### config.mk
export PLATFORM = ihp-sg13g2
export DESIGN_NAME = opb_register_bank_simulink2ppc
export DESIGN_NICKNAME = d
export VERILOG_FILES = /design/src/rtl/opb_regbank_pkg.sv /design/src/rtl/opb_slave_ack_decode.sv /design/src/rtl/opb_register_bank_simulink2ppc.sv
export SDC_FILE = /design/constraint.sdc
export NUM_CORES = 1
export LEC_CHECK = 0
export ABC_AREA = 1
export ABC_CLOCK_PERIOD_IN_PS = 2400
export BUFFER_PORTS_ARGS = -buffer_cell sg13g2_buf_4
export CELL_PAD_IN_SITES_DETAIL_PLACEMENT = 0
export CELL_PAD_IN_SITES_GLOBAL_PLACEMENT = 2
export CORE_UTILIZATION = 37
export DETAILED_ROUTE_END_ITERATION = 6
export HOLD_SLACK_MARGIN = 0.03
export PLACE_DENSITY_LB_ADDON = 0.25
export RECOVER_POWER = 100
export SYNTH_ARGS = -nofsm -noshare
export SYNTH_HDL_FRONTEND = slang
export SYNTH_SLANG_ARGS = --single-unit
### constraint.sdc
create_clock -name OPB_Clk -period 2.4 [get_ports OPB_Clk]
set_input_delay 0.36 -clock OPB_Clk [delete_from_list [all_inputs] [get_ports OPB_Clk]]
set_output_delay 0.36 -clock OPB_Clk [all_outputs]
set_load 0.02 [all_outputs]
### src/rtl/opb_regbank_pkg.sv
// opb_regbank_pkg
//   Shared constants for the OPB software-register bank: register offsets,
//   control bit position, status word field layout and channel limit, plus a
//   helper that assembles the control/status read word.
//   Compile this package before any file that imports it.
package opb_regbank_pkg;

   // Byte offsets inside the bank.
   localparam int REG_CTRL_OFS    = 0;
   localparam int REG_CH_BASE_OFS = 4;

   // Control write: numeric value bit that requests a software snapshot.
   localparam int CTRL_SNAP_BIT   = 0;

   // Status read word layout: {snap_count, 8'h00, num_ch}.
   localparam int STAT_NUM_CH_LSB = 0;
   localparam int STAT_NUM_CH_W   = 8;
   localparam int STAT_COUNT_LSB  = 16;
   localparam int STAT_COUNT_W    = 16;

   localparam int MAX_NUM_CH      = 32;

   function automatic logic [31:0] status_word(input logic [STAT_COUNT_W-1:0]  cnt,
                                               input logic [STAT_NUM_CH_W-1:0] num_ch);
      logic [31:0] w;
      w = '0;
      w[STAT_COUNT_LSB  +: STAT_COUNT_W]  = cnt;
      w[STAT_NUM_CH_LSB +: STAT_NUM_CH_W] = num_ch;
      return w;
   endfunction

endpackage

### src/rtl/opb_slave_ack_decode.sv
// opb_slave_ack_decode
//   Address window compare, byte-offset capture and one-cycle acknowledge
//   generation for a simple OPB slave register block.
//   Handshake: a transfer is requested while select_i is high with addr_i in
//   [C_BASEADDR, C_HIGHADDR]; ack_o is high for exactly one cycle, one cycle
//   after the request is first sampled. A request still held in the ack cycle
//   is not acked again; a request held beyond that gets a fresh ack.
// Ports
//   clk_i, rst_i   clock, synchronous active-high reset
//   addr_i         OPB address (numeric, MSB first)
//   select_i       transfer request
//   rnw_i          1 = read, 0 = write
//   ack_o          transfer acknowledge (suppressed while rst_i is high)
//   rnw_o          direction of the transfer being acked
//   ofs_o          byte offset from C_BASEADDR of the transfer being acked
module opb_slave_ack_decode #(
   parameter int                  C_AWIDTH   = 32,
   parameter logic [C_AWIDTH-1:0] C_BASEADDR = '0,
   parameter logic [C_AWIDTH-1:0] C_HIGHADDR = '1
) (
   input  logic                clk_i,
   input  logic                rst_i,
   input  logic [C_AWIDTH-1:0] addr_i,
   input  logic                select_i,
   input  logic                rnw_i,
   output logic                ack_o,
   output logic                rnw_o,
   output logic [C_AWIDTH-1:0] ofs_o
);

   logic                hit;
   logic                ack_q, ack_d;
   logic                rnw_q, rnw_d;
   logic [C_AWIDTH-1:0] ofs_q, ofs_d;

   assign hit = select_i && (addr_i >= C_BASEADDR) && (addr_i <= C_HIGHADDR);

   always_comb begin
      ack_d = hit & ~ack_q;
      rnw_d = rnw_q;
      ofs_d = ofs_q;
      // Offset and direction are frozen for the ack cycle so the data path
      // only looks at registered state.
      if (ack_d) begin
         rnw_d = rnw_i;
         ofs_d = addr_i - C_BASEADDR;
      end
   end

   always_ff @(posedge clk_i) begin
      if (rst_i) begin
         ack_q <= 1'b0;
         rnw_q <= 1'b0;
         ofs_q <= '0;
      end else begin
         ack_q <= ack_d;
         rnw_q <= rnw_d;
         ofs_q <= ofs_d;
      end
   end

   // Reset cancels an ack that is already showing.
   assign ack_o = ack_q & ~rst_i;
   assign rnw_o = rnw_q;
   assign ofs_o = ofs_q;

endmodule

### src/rtl/opb_register_bank_simulink2ppc.sv
// opb_register_bank_simulink2ppc
//   Read-only bank of C_NUM_CH 32-bit user words on the OPB.
//   Offset 0x00: status {snap_count, 8'h00, C_NUM_CH}; write bit 0 = 1 requests
//   a snapshot. Offset 4*(i+1): channel i. Other in-window offsets read 0.
//   Optional feature macro OPB_REGBANK_SNAPSHOT_EN: all channels are captured
//   together on a software or fabric trigger and snap_count counts captures.
//   Without it the shadow follows user_data_in every cycle.
// Ports
//   OPB_Clk, OPB_Rst              clock, synchronous active-high reset
//   OPB_ABus/BE/DBus/RNW/select/seqAddr   OPB slave inputs (BE, seqAddr unused)
//   Sl_DBus, Sl_xferAck           read data (0 unless acking a read), ack
//   Sl_errAck, Sl_retry, Sl_toutSup       tied 0
//   user_data_in                  channel i at bits [32i+31:32i]
//   user_snap                     fabric trigger, level-sampled
//   snap_done                     pulse in the cycle after each capture
module opb_register_bank_simulink2ppc
   import opb_regbank_pkg::*;
#(
   parameter logic [31:0] C_BASEADDR   = 32'h01008300,
   parameter logic [31:0] C_HIGHADDR   = 32'h010083FF,
   parameter int          C_OPB_AWIDTH = 32,
   parameter int          C_OPB_DWIDTH = 32,
   parameter              C_FAMILY     = "virtex5",
   parameter int          C_NUM_CH     = 4
) (
   input  logic                    OPB_Clk,
   input  logic                    OPB_Rst,
   input  logic [0:31]             OPB_ABus,
   input  logic [0:3]              OPB_BE,
   input  logic [0:31]             OPB_DBus,
   input  logic                    OPB_RNW,
   input  logic                    OPB_select,
   input  logic                    OPB_seqAddr,
   output logic [0:31]             Sl_DBus,
   output logic                    Sl_xferAck,
   output logic                    Sl_errAck,
   output logic                    Sl_retry,
   output logic                    Sl_toutSup,
   input  logic [32*C_NUM_CH-1:0]  user_data_in,
   input  logic                    user_snap,
   output logic                    snap_done
);

   if (C_OPB_DWIDTH != 32 || C_NUM_CH < 1 || C_NUM_CH > MAX_NUM_CH ||
       (C_HIGHADDR - C_BASEADDR) < 32'(4 * C_NUM_CH + 3)) begin : g_bad_cfg
      $error("opb_register_bank_simulink2ppc (%s): unsupported parameters", C_FAMILY);
   end

   logic                    ack;
   logic                    rnw_q;
   logic [31:0]             ofs_q;
   logic [32*C_NUM_CH-1:0]  shadow_q, shadow_d;
   logic [15:0]             cnt_q, cnt_d;
   logic                    done_q, done_d;
   logic [31:0]             rd_word;
   logic                    unused_inputs;

   opb_slave_ack_decode #(
      .C_AWIDTH   (C_OPB_AWIDTH),
      .C_BASEADDR (C_BASEADDR),
      .C_HIGHADDR (C_HIGHADDR)
   ) u_decode (
      .clk_i    (OPB_Clk),
      .rst_i    (OPB_Rst),
      .addr_i   (OPB_ABus),
      .select_i (OPB_select),
      .rnw_i    (OPB_RNW),
      .ack_o    (ack),
      .rnw_o    (rnw_q),
      .ofs_o    (ofs_q)
   );

`ifdef OPB_REGBANK_SNAPSHOT_EN
   logic sw_trig;
   logic capture;

   // Write data is held by the master through the ack cycle, so the trigger
   // lands on the edge that ends the ack.
   assign sw_trig = ack & ~rnw_q & (ofs_q == 32'(REG_CTRL_OFS)) &
                    OPB_DBus[31-CTRL_SNAP_BIT];
   // Both sources at once still make a single capture.
   assign capture = user_snap | sw_trig;

   always_comb begin
      shadow_d = shadow_q;
      cnt_d    = cnt_q;
      done_d   = capture;
      if (capture) begin
         shadow_d = user_data_in;
         cnt_d    = cnt_q + 16'd1;
      end
   end
`else
   always_comb begin
      shadow_d = user_data_in;
      cnt_d    = '0;
      done_d   = 1'b0;
   end
`endif

   always_ff @(posedge OPB_Clk) begin
      if (OPB_Rst) begin
         shadow_q <= '0;
         cnt_q    <= '0;
         done_q   <= 1'b0;
      end else begin
         shadow_q <= shadow_d;
         cnt_q    <= cnt_d;
         done_q   <= done_d;
      end
   end

   // Read mux works on pre-edge state, so a read acked on a capture edge
   // returns the old shadow and the old count.
   always_comb begin
      rd_word = '0;
      if (ofs_q == 32'(REG_CTRL_OFS)) begin
         rd_word = status_word(cnt_q, 8'(C_NUM_CH));
      end
      for (int i = 0; i < C_NUM_CH; i++) begin
         if (ofs_q == 32'(REG_CH_BASE_OFS + 4 * i)) begin
            rd_word = shadow_q[32*i +: 32];
         end
      end
   end

   assign Sl_DBus    = (ack && rnw_q) ? rd_word : 32'h0;
   assign Sl_xferAck = ack;
   assign Sl_errAck  = 1'b0;
   assign Sl_retry   = 1'b0;
   assign Sl_toutSup = 1'b0;
   assign snap_done  = done_q;

   assign unused_inputs = ^{OPB_BE, OPB_seqAddr, OPB_DBus, user_snap};

endmodule
# Yosys cells after proc, flatten, opt, wreduce, memory -nomap -nowiden
# Index checks and enable logic that the tools add are counted.
# op_classes
add_sub_neg,1
multipliers,0
div,0
n_lt_le_gt_ge,2
n_eq_ne,4
shifts,0
muxes,6
bitwise,4
reduce_logical,4
# ops
op,count
two-way mux 32 bit,5
"equality test 32 x 4 -> 1 bit, second input constant",2
"equality test 32 x 3 -> 1 bit, second input constant",1
"equality test 32 x 5 -> 1 bit, second input constant",1
">= comparator 32 x 25 -> 1 bit, second input constant",1
"less-or-equal comparator 32 x 25 -> 1 bit, second input constant",1
zero test 32 bit,1
"subtractor 32 x 25 -> 32 bit, second input constant",1
logical AND 1 bit,3
two-way mux 3 bit,1
bitwise AND 1 bit,2
inverter 1 bit,2
# word_totals
register_bits,162
latchBits,0
ramBits,0
rom_bits,0
inputBits,202
output_inout_bits,37
elab_cells,25
memories,0

# Longest topological paths before layout
# Gate-level depths: netlist of the first run.
# logic_depth
depth_word,7
mapped_depth,14
depth_no_buf,12

# Modules after synthesis
# Synthesis of the first run repeated with hierarchy kept, for this count alone.
# hier_totals
hier_cells,738
area_unflattened_um2,12936.7
# modules_own_cells
module,n_inst,cells_per_inst,area_per_inst_um2,seq_area_each_um2
opb_register_bank_simulink2ppc,1,593,10162.5,6270.6
opb_slave_ack_decode,1,145,2774.2,1665.6

# Least setup slack after synthesis of the first run
# Ideal clock, no wire load.
# synth_timing
kind,in2out
start,in OPB_Rst
end,out Sl_DBus[31] in the netlist's numbering
arrival_time_ns,1.160
required_ns,2.040
path_slack_ns,0.880
path_stages,6
path_buffers,2
cell_sequence,buf_1 -> nor2_1 -> nand2_1 -> inv_1 -> buf_1 -> nor2b_1
# synth_between
elab_chain_len,4
# synth_lines
item,line_no,text
"start, declared",opb_register_bank_simulink2ppc.sv:27,"input logic OPB_Rst,"
inverter 1 bit,opb_slave_ack_decode.sv:63,assign ack_o = ack_q & ~rst_i;
bitwise AND 1 bit,opb_slave_ack_decode.sv:63,
named net Sl_xferAck,opb_register_bank_simulink2ppc.sv:35,"output logic Sl_xferAck,"
logical AND 1 bit,opb_register_bank_simulink2ppc.sv:127,assign Sl_DBus = (ack && rnw_q) ? rd_word : 32'h0;
two-way mux 32 bit,opb_register_bank_simulink2ppc.sv:127,
"end, declared",opb_register_bank_simulink2ppc.sv:34,"output logic [0:31] Sl_DBus,"
# The timed path passes the listed nets, and every way through them passes these cells.

# Worst setup path after layout of the first run
# layout_timing
start,reg u_decode.ofs_q[6] (netlist: u_decode.ofs_o[6])
end,out Sl_DBus[16] in the netlist's numbering
# layout_between
elab_chain_len,6
word_cells_on_any_way,9
classes_between,eq/ne: 4; mux: 5
# layout_lines
item,line_no,text
"start, declared",opb_slave_ack_decode.sv:34,"logic [C_AWIDTH-1:0] ofs_q, ofs_d;"
"start signal, assigned",opb_slave_ack_decode.sv:58,ofs_q <= ofs_d;
equality test 32 x 3 -> 1 bit,opb_register_bank_simulink2ppc.sv:121,if (ofs_q == 32'(REG_CH_BASE_OFS + 4 * i)) begin
two-way mux 32 bit (3 in series),opb_register_bank_simulink2ppc.sv:121,
two-way mux 32 bit (*),opb_register_bank_simulink2ppc.sv:121,
two-way mux 32 bit (*),opb_register_bank_simulink2ppc.sv:127,
# Every way passes the cells marked *; elsewhere a longest branch is shown, timed or not.

==> flow_summary.toml, run 1 <==
[outcome]
status = "finished, violations left"
violations = "fanout limit"

[floorplanning]
tap_cells = 0
core_um2 = 36020
die_h_um = 226.0
io_pins = 239
start_util_pct = 37.47
design.die.area_um2 = 51070
fp-row-count = 50
chipWidth_um = 226.0

[yosys]
ys_ff_latch = 162
ys.warnings.count = 1
synthMuxAreaShare_pct = 0
synthDistinctLibCells = 28
synth-xor-area-share_pct = 0
synth_top_cell_by_area = "dfrbpq_1"
ys_seq_area_share_pct = 58.81
synth.top_cell.area_share_pct = 58.81
synth_area_leaders = "dfrbpq_1 (59%), nor2b_1 (8.7%), nand3_1 (8.7%), nand2_1 (5.5%), buf_8 (4.5%)"
synthesis.area_um2 = 13500
synthSimpleGateAreaFrac_pct = 33.02
synth_comb_area_leader = "simple AND/OR/NAND/NOR gates"
synth_cells = 746
avgSynthCellArea_um2 = 18.09
synth_compound_area_share_pct = 0.3092

[cts]
clock-root-buffer = "buf_8"
h-tree-depth = 5
cts_tree = "built"
clockBufferDepth = 3
path_clk_slew_ns = 0.03
ctsHoldBuffers = 0
insertion_delay_ns = 0.37
cts_inserted_buffers = 49
cts_sinks = 162

[min_path]
holdCritPathClass = "input pin to register"

[sta]
max_freq_mhz = 458.3
drv_fanout = 1
worst_pin_slew_ns = 0.4062
hold_viol_final = 0
fin_worst_skew_ns = 0.003593
post-route-period-util_pct = 90.91
slew_violations = 0
fin_tns_setup_ns = 0
period_needed_ns = 2.182
setup_viol = 0
relSlewSlack_pct = 83.80
rsz0062_at_grt = "false"

[detailed_routing]
wl_um = 26710
antenna_left = 0
viasPerCell = 4.555
wl_per_cell_um = 22.56
via_count = 5393
drcViolationCount = 0
drt_iter0_drc = 164
dr.pass1.iters = 4

[place]
gp_congestion = 0.5659
placed_area_um2 = 17240
hpwl_um = 21370
portBuffers = 196

[flow_run]
max_cap_violations = 0

[pwr]
powerDensity_nw_per_um2 = 370.2
net-switching-power_mw = 0.9978
switching_share_pct = 14.43
seqPwrFrac_pct = 54.6
power_leakage_nw = 1204
peakVddDrop_mv = 6.305
clockPowerShare_pct = 41.4
p_comb_share_pct = 4.0
internal_power_mw = 5.915

[critical_path]
crit_start = "u_decode.ofs_o[6]$_SDFFE_PP0P_"
ff2ff_path_depth = 11
timing.rr.end = "u_decode.ofs_o[6]$_SDFFE_PP0P_"
rrSetupSlack_ns = 1.10
cp-end-kind = "primary output"
cp.required_ns = 2.04
critical_path.max_fanout = 8
critPathKind = "register to primary output"
crit_end = "Sl_DBus[16]"
worstPathArrival_ns = 1.82
r2r-start = "u_decode.ack_q$_SDFF_PP0_"
critPathLaunchType = "register"

[global_route]
grt_pass1_wl_um = 41110
antenna_found_initial = 0
overflow = 0
grt_pass1_vias = 6038
grt_start_max_net_pins = 17
grt_use_total_pct = 7.173

[cells_and_area]
diodes = 0
multi_input_area_um2 = 4480
drive_above_1_share_pct = 23.73
design_area_um2 = 18680
nNetsFinal = 1386
nFillCells = 2100
utilization_pct = 51.85
area_growth_pct = 38.38
seq_area_um2 = 7936
-- stage by stage --
stage	hold slack, ns	setup WS [ns]	power (mW)	std cells
2_1_floorplan	0.2582	0.8803	3.912	910
3_3_place_gp	0.2681	0.4455	4.077	1126
3_5_place_dp	0.2710	0.4616	4.080	1126
4_1_cts	0.1093	0.05339	6.960	1177
5_1_grt	0.09459	0.03439	7.120	1184
6_report	0.1393	0.2182	6.914	1184
-- layout by cell type (no fill, tap or decap) --
master	n
a21oi_1	2
and2_1	1
and3_1	16
buf_1	87
buf_16	16
buf_2	11
buf_4	174
buf_8	38
dfrbpq_1	162
dlygate4sd2_1	2
inv_1	21
inv_4	3
nand2_1	104
nand2_2	1
nand2b_1	2
nand3_1	129
nor2_1	66
nor2_2	3
nor2b_1	130
nor2b_2	30
nor3_1	10
nor3_2	4
nor4_2	1
o21ai_1	2
or2_1	3
tiehi	162
tielo	4
-- cell usage after synthesis, drive strengths merged --
cell type,count
dfrbpq,162
nor2b,160
nand3,129
nand2,105
nor2,69
buf,56
inv,22
and3,16
nor3,14
or2,3
a21oi,2
nand2b,2
o21ai,2
and2,1
nor4,1
tiehi,1
tielo,1
-- worst min path at each step --
| stage | from | endpoint | slack [ns] | cells past startpoint |
|---|---|---|---|---|
| final | user_data_in[103] | shadow_q[103]$_SDFF_PP0_ | 0.14 | 2 |
| after CTS | user_data_in[103] | shadow_q[103]$_SDFF_PP0_ | 0.11 | 2 |
| after floorplan | u_decode.ofs_o[23]$_SDFFE_PP0P_ | u_decode.ofs_o[23]$_SDFFE_PP0P_ | 0.26 | 2 |
| after detailed placement | u_decode.ofs_o[24]$_SDFFE_PP0P_ | u_decode.ofs_o[24]$_SDFFE_PP0P_ | 0.27 | 2 |
| after global routing | user_data_in[71] | shadow_q[71]$_SDFF_PP0_ | 0.09 | 2 |
| after global placement | u_decode.ofs_o[24]$_SDFFE_PP0P_ | u_decode.ofs_o[24]$_SDFFE_PP0P_ | 0.27 | 2 |
-- metal layers --
layer   wire [um]  GRT usage, %
Metal3      12150         12.02
Metal2      14520         17.17
Metal4         46             0
Metal5          0             0
-- power by group through the flow --
stage	registers, mW	logic, mW	clock network [mW]
2_1_floorplan	3.80	0.113	0
3_3_place_gp	3.80	0.274	0
3_5_place_dp	3.80	0.276	0
4_1_cts	3.78	0.277	2.91
5_1_grt	3.78	0.305	3.04
6_report	3.78	0.275	2.86
-- registers in the layout (all words and copies together), names as in the netlist --
| register | cells |
|---|---|
| u_decode.rnw_o | 1 |
| u_decode.ack_q | 1 |
| u_decode.ofs_o | 32 |
| shadow_q | 128 |
-- worst max-delay path, stage by stage, from the launching register on --
cell	delay [ns]
dfrbpq_1	0.19
inv_4	0.03
nand3_1	0.12
nand2b_1	0.17
nor2_2	0.10
buf_8	0.10
buf_1	0.17
buf_1	0.19
nand3_1	0.11
nand2_1	0.06
nor2_1	0.04
nor2b_2	0.04
buf_1	0.13
-- area by class of cell --
class | count | share of cell area [%]
timing repair buffer | 279 | 18.23
sequential | 162 | 42.49
clock inverter | 2 | 0.05829
clock buffer | 49 | 8.054
inverter | 22 | 0.7287
tie | 166 | 6.451
multi-input combinational | 504 | 23.99
-- logic make-up (layout without fill, tap and decap cells) --
logic type	after synthesis	count (layout)
and+or+nand+nor	500	500
DFF	162	162
buffers and inverters	78	352
AOI/OAI and AO/OA	4	4
other	2	166
-- timing repair --
action,CTS,global route
setup buffers,0,7
gates resized for setup,0,0
endpoints found under the setup margin,0,22
(Power assumes the default switching activity.)
==> run 2: changes to the inputs <==
--- a/config.mk
+++ b/config.mk
@@ -5,14 +5,12 @@
 export SDC_FILE = /design/constraint.sdc
 export NUM_CORES = 1
 export LEC_CHECK = 0
-export ABC_AREA = 1
 export ABC_CLOCK_PERIOD_IN_PS = 2400
 export BUFFER_PORTS_ARGS = -buffer_cell sg13g2_buf_4
 export CELL_PAD_IN_SITES_DETAIL_PLACEMENT = 0
 export CELL_PAD_IN_SITES_GLOBAL_PLACEMENT = 2
 export CORE_UTILIZATION = 37
 export DETAILED_ROUTE_END_ITERATION = 6
-export HOLD_SLACK_MARGIN = 0.03
 export PLACE_DENSITY_LB_ADDON = 0.25
 export RECOVER_POWER = 100
 export SYNTH_ARGS = -nofsm -noshare
==> flow_summary.toml, run 2 <==
[global_route]
overflow = 0
antenna_found_initial = 0
grt_start_max_net_pins = 17
grt_use_total_pct = 7.481
grt_pass1_wl_um = 38790
grt_pass1_vias = 5529

[cells_and_area]
regMostFlops = "shadow_q"
final_common_cell = "buf_4"
seq_area_um2 = 7936
utilization_pct = 54.58
multi_input_area_um2 = 3563
mostFrequentLayoutCells = "buf_4 (169), dfrbpq_1 (162), tiehi (162), nor2b_1 (148), buf_1 (81)"
drive_above_1_share_pct = 22.14
design_area_um2 = 17450
nFillCells = 1751
diodes = 0
area_growth_pct = 44.69
largest_register_ffs = 128
instances_no_fill = 1007
nNetsFinal = 1209

[critical_path]
critPathKind = "register to primary output"
critPathLaunchType = "register"
ff2ff_path_depth = 5
cp-end-kind = "primary output"
critical_path.max_fanout = 8
cp.required_ns = 2.04
worstPathArrival_ns = 1.80

[pwr]
switching_share_pct = 14.13
power_mw = 6.903
clockPowerShare_pct = 41.0
internal_power_mw = 5.927
powerDensity_nw_per_um2 = 395.5
p_comb_share_pct = 4.3
net-switching-power_mw = 0.9751
power_leakage_nw = 1026
seqPwrFrac_pct = 54.7
peakVddDrop_mv = 5.761

[sta]
hold_viol_final = 0
hold_slack_ns = 0.1408
slew_violations = 0
worst_pin_slew_ns = 0.7365
fin_tns_setup_ns = 0
setup_viol = 0
rsz0062_at_grt = "false"
setup_ws_ns = 0.2365
post-route-period-util_pct = 90.15
relSlewSlack_pct = 70.63
period_needed_ns = 2.163
max_freq_mhz = 462.2
drv_fanout = 1
fin_worst_skew_ns = 0.003764

[cts]
h-tree-depth = 5
cts_tree = "built"
cts_inserted_buffers = 49
path_clk_slew_ns = 0.03
cts_setup_buffers = 0
ctsHoldBuffers = 0
clockBufferDepth = 3
cts_resized = 0
cts_sinks = 162
clock-root-buffer = "buf_8"
insertion_delay_ns = 0.37

[floorplanning]
chipWidth_um = 215.6
die_h_um = 215.6
tap_cells = 0
io_pins = 239
core_um2 = 31980
design.die.area_um2 = 46460
start_util_pct = 37.72
fp-row-count = 47

[yosys]
synthesis.area_um2 = 12060
synth_ff_type = "dfrbpq_1"
synth.top_cell.area_share_pct = 65.80
synth_area_leaders = "dfrbpq_1 (66%), nor2b_1 (11%), mux2_1 (6.2%), a22oi_1 (2.9%), buf_1 (2.4%)"
avgSynthCellArea_um2 = 20.65
synth_top_cell_by_area = "dfrbpq_1"
ys.warnings.count = 1
synth_cells = 584
synth_common_cells = "dfrbpq_1 (162), nor2b_1 (148), mux2_1 (41)"
synth.most_common_cell = "dfrbpq_1"
ys_seq_area_share_pct = 65.80
synthDistinctLibCells = 23
ys_ff_latch = 162

[place]
dp_slack_ns = 0.4603
placed_area_um2 = 16150
portBuffers = 196
dp.cells = 956
hpwl_um = 20920
gp_congestion = 0.5607

[detailed_routing]
via_count = 4855
viasPerCell = 4.821
antenna_left = 0
drt_iter0_drc = 154
drcViolationCount = 0
wirelength_metal2_um = 13950
route.metal3.wl_um = 11400
dr.pass1.iters = 4
wl_per_cell_um = 25.48
dr_wl_metal4_um = 307
wl_um = 25660

[min_path]
holdPathStages = 2
holdCritPathClass = "input pin to register"

[flow_run]
max_cap_violations = 0

[outcome]
status = "finished, violations left"
violations = "fanout limit"
## run 2: cell count changes after synthesis, sizes merged, moves of 16 or more
cell   previous run  this run
nand3           129         0
nand2           105        31
nor2             69         9
mux2              0        41
a22oi             0        32
a21oi             2        31
and3             16         0
## run 2: cells by family (layout without fill, tap and decap cells)
kind of cell,Yosys count,count (layout),synth area share (%)
flops,162,162,65.80
simple gates,239,239,18.23
mux,41,41,6.168
compound gates,64,64,5.285
buf+inv,76,335,4.393
other cells,2,166,0.1203
## run 2: final cells by class
| cell class | instances | area share (%) |
|---|---|---|
| Sequential cell | 162 | 45.47 |
| Multi-Input combinational cell | 344 | 20.42 |
| Timing Repair Buffer | 252 | 17.53 |
| Clock buffer | 49 | 8.618 |
| Tie cell | 166 | 6.903 |
| Inverter | 32 | 0.9980 |
| Clock inverter | 2 | 0.06238 |
## run 2: final timing paths
check / to / slack (ns) / start
min reg2reg: u_decode.ofs_o[27]$_SDFFE_PP0P_ / 0.27 / u_decode.ofs_o[27]$_SDFFE_PP0P_
max: Sl_DBus[12] / 0.24 / u_decode.ofs_o[24]$_SDFFE_PP0P_
min: shadow_q[103]$_SDFF_PP0_ / 0.14 / user_data_in[103]
max reg2reg: u_decode.ofs_o[17]$_SDFFE_PP0P_ / 0.77 / u_decode.ack_q$_SDFF_PP0_
## run 2: routing by layer
layer   up-vias  track usage, %  share of wire [%]
Metal5        -               0                  0
Metal1     2736               -                  -
Metal2     2093           18.52                 54
Metal3       26           12.04                 44
Metal4        0               0                1.2
## run 2: critical path, cell delays in order, from the launching register on
cell      delay [ns]
dfrbpq_1        0.18
or4_1           0.21
nor4_1          0.18
nand4_1         0.15
buf_1           0.23
buf_1           0.22
a21oi_1         0.12
buf_1           0.15
## run 2: power by group through the flow
stage / logic [mW] / clock network (mW) / registers [mW]
final: 0.293 / 2.83 / 3.78
after floorplan: 0.124 / 0 / 3.80
after detailed placement: 0.291 / 0 / 3.80
after CTS: 0.293 / 2.88 / 3.78
after global placement: 0.286 / 0 / 3.80
after global routing: 0.322 / 3.00 / 3.78
==> run 3: changes to the inputs <==
--- a/config.mk
+++ b/config.mk
@@ -7,9 +7,9 @@
 export LEC_CHECK = 0
 export ABC_CLOCK_PERIOD_IN_PS = 2400
 export BUFFER_PORTS_ARGS = -buffer_cell sg13g2_buf_4
-export CELL_PAD_IN_SITES_DETAIL_PLACEMENT = 0
-export CELL_PAD_IN_SITES_GLOBAL_PLACEMENT = 2
-export CORE_UTILIZATION = 37
+export CELL_PAD_IN_SITES_DETAIL_PLACEMENT = 1
+export CELL_PAD_IN_SITES_GLOBAL_PLACEMENT = 1
+export CORE_UTILIZATION = 38
 export DETAILED_ROUTE_END_ITERATION = 6
 export PLACE_DENSITY_LB_ADDON = 0.25
 export RECOVER_POWER = 100
==> flow_summary.toml, run 3 (synthesis results as in run 2) <==
[sta]
relSlewSlack_pct = 76.75
setup_viol = 0
setup_ws_ns = 0.2255
rsz0062_at_grt = "false"
hold_viol_final = 0
drv_fanout = 1
fin_tns_setup_ns = 0
fin_worst_skew_ns = 0.005216
post-route-period-util_pct = 90.60
period_needed_ns = 2.174
max_freq_mhz = 459.9
slew_violations = 0
worst_pin_slew_ns = 0.5830

[critical_path]
cp_cell_sequence = "buf_2 > buf_2 > buf_2 > mux2_1 > a22oi_1 > a21oi_1 > buf_1"
critical_path.max_fanout = 8
worstPathArrival_ns = 1.81
critPathLaunchType = "register"
rrSetupSlack_ns = 0.85
ff2ff_path_depth = 5
critPathSlowestCell = "dfrbpq_1"
crit_top_cell = "buf_2"
timing.rr.end = "u_decode.ofs_o[1]$_SDFFE_PP0P_"
cp.required_ns = 2.04
cp-end-kind = "primary output"
r2r-start = "u_decode.ack_q$_SDFF_PP0_"
critPathKind = "register to primary output"
slowest_delay_ns = 0.32

[global_route]
grt_pass1_wl_um = 39840
grt_pass1_vias = 5492
grt_use_total_pct = 7.858
antenna_found_initial = 0
overflow = 0
grt_start_max_net_pins = 17

[cells_and_area]
regMostFlops = "shadow_q"
area_growth_pct = 44.28
nFillCells = 1965
utilization_pct = 56.36
nNetsFinal = 1205
diodes = 0
largest_register_ffs = 128
drive_above_1_share_pct = 22.03
final_common_cell = "buf_4"
instances_no_fill = 1003
mostFrequentLayoutCells = "buf_4 (165), dfrbpq_1 (162), tiehi (162), nor2b_1 (148), buf_1 (80)"

[min_path]
holdPathStages = 2
holdCritPathClass = "input pin to register"
holdPathEnd = "shadow_q[26]$_SDFF_PP0_"
hold_start = "user_data_in[26]"

[floorplanning]
fp-row-count = 46
die_h_um = 213.2
core_um2 = 30880
tap_cells = 0
start_util_pct = 39.06
design.die.area_um2 = 45440
io_pins = 239
chipWidth_um = 213.2

[pwr]
net-switching-power_mw = 1.000
power_leakage_nw = 877.7
clockPowerShare_pct = 41.3
seqPwrFrac_pct = 54.5
peakVddDrop_mv = 13.24
powerDensity_nw_per_um2 = 398.1
internal_power_mw = 5.927
p_comb_share_pct = 4.2
switching_share_pct = 14.43

[cts]
cts_sinks = 162
clockBufferDepth = 3
cts_setup_buffers = 0
cts_inserted_buffers = 49
h-tree-depth = 5
path_clk_slew_ns = 0.03
clock-root-buffer = "buf_8"
cts_tree = "built"
insertion_delay_ns = 0.37

[detailed_routing]
antenna_left = 0
viasPerCell = 4.745
drt_iter0_drc = 115
wirelength_metal2_um = 14740
wl_per_cell_um = 26.22
drcViolationCount = 0
via_count = 4759
dr_wl_metal4_um = 201
route.metal3.wl_um = 11350
wl_um = 26300
dr.pass1.iters = 4

[flow_run]
max_cap_violations = 0

[outcome]
violations = "fanout limit"
status = "finished, violations left"

[place]
hpwl_um = 20720
portBuffers = 196
dp.cells = 952
gp_congestion = 0.5739
dp_slack_ns = 0.4191
[run 3: changes by cell type in the layout (fill, tap and decap cells not counted), sizes merged]
| cell | before | now |
|---|---|---|
| buf | 301 | 297 |
[run 3: cell type report]
type,instances,area (um2),area share (%)
Clock buffer,49,1504,8.643
Tie cell,166,1205,6.922
Inverter,32,174.2,1.001
Timing Repair Buffer,248,3003,17.25
Multi-Input combinational cell,344,3571,20.52
Sequential cell,162,7936,45.60
Clock inverter,2,10.89,0.06255
[run 3: worst max-delay path, delay by kind of cell (launching register included)]
family | cells | cell delay [ns]
multiplexers | 1 | 0.19
buffers and inverters | 4 | 0.75
flip-flops | 1 | 0.32
AO/OA/AOI/OAI | 2 | 0.20
[run 3: per-layer routing]
layer	part of all wire (%)	track usage [%]
Metal5	0	0
Metal4	0.76	0
Metal3	43	12.53
Metal2	56	19.61
[run 3: worst max path at each step]
stage          depth (start not counted)                            from  slack, ns           to
2_1_floorplan                          6                         OPB_Rst       0.92  Sl_DBus[10]
3_3_place_gp                           6  u_decode.ofs_o[5]$_SDFFE_PP0P_       0.47   Sl_DBus[3]
3_5_place_dp                           6  u_decode.ofs_o[5]$_SDFFE_PP0P_       0.42  Sl_DBus[23]
4_1_cts                                6  u_decode.ofs_o[5]$_SDFFE_PP0P_       0.02   Sl_DBus[9]
5_1_grt                                7  u_decode.ofs_o[2]$_SDFFE_PP0P_       0.08  Sl_DBus[11]
6_report                               7  u_decode.ofs_o[2]$_SDFFE_PP0P_       0.23   Sl_DBus[6]
[run 3: timing repair]
action	in CTS	in global routing
setup endpoints to repair	0	30
resized for setup	0	3
hold buffers	0	0
[run 3: stage by stage]
stage | cell area [um2] | total power [mW] | hold slack [ns]
floorplan | 13250 | 3.922 | 0.2520
global placement | 16120 | 4.087 | 0.2644
detailed placement | 16120 | 4.094 | 0.2635
CTS | 17640 | 6.973 | 0.1103
global route | 17400 | 7.133 | 0.1043
finish | 17400 | 6.928 | 0.1380
[run 3: power by group through the flow]
| stage | registers, mW | logic [mW] | clock network [mW] |
|---|---|---|---|
| after floorplan | 3.80 | 0.124 | 0 |
| after global placement | 3.80 | 0.286 | 0 |
| after detailed placement | 3.80 | 0.290 | 0 |
| after CTS | 3.78 | 0.292 | 2.90 |
| after global routing | 3.78 | 0.320 | 3.03 |
| final | 3.78 | 0.292 | 2.86 |
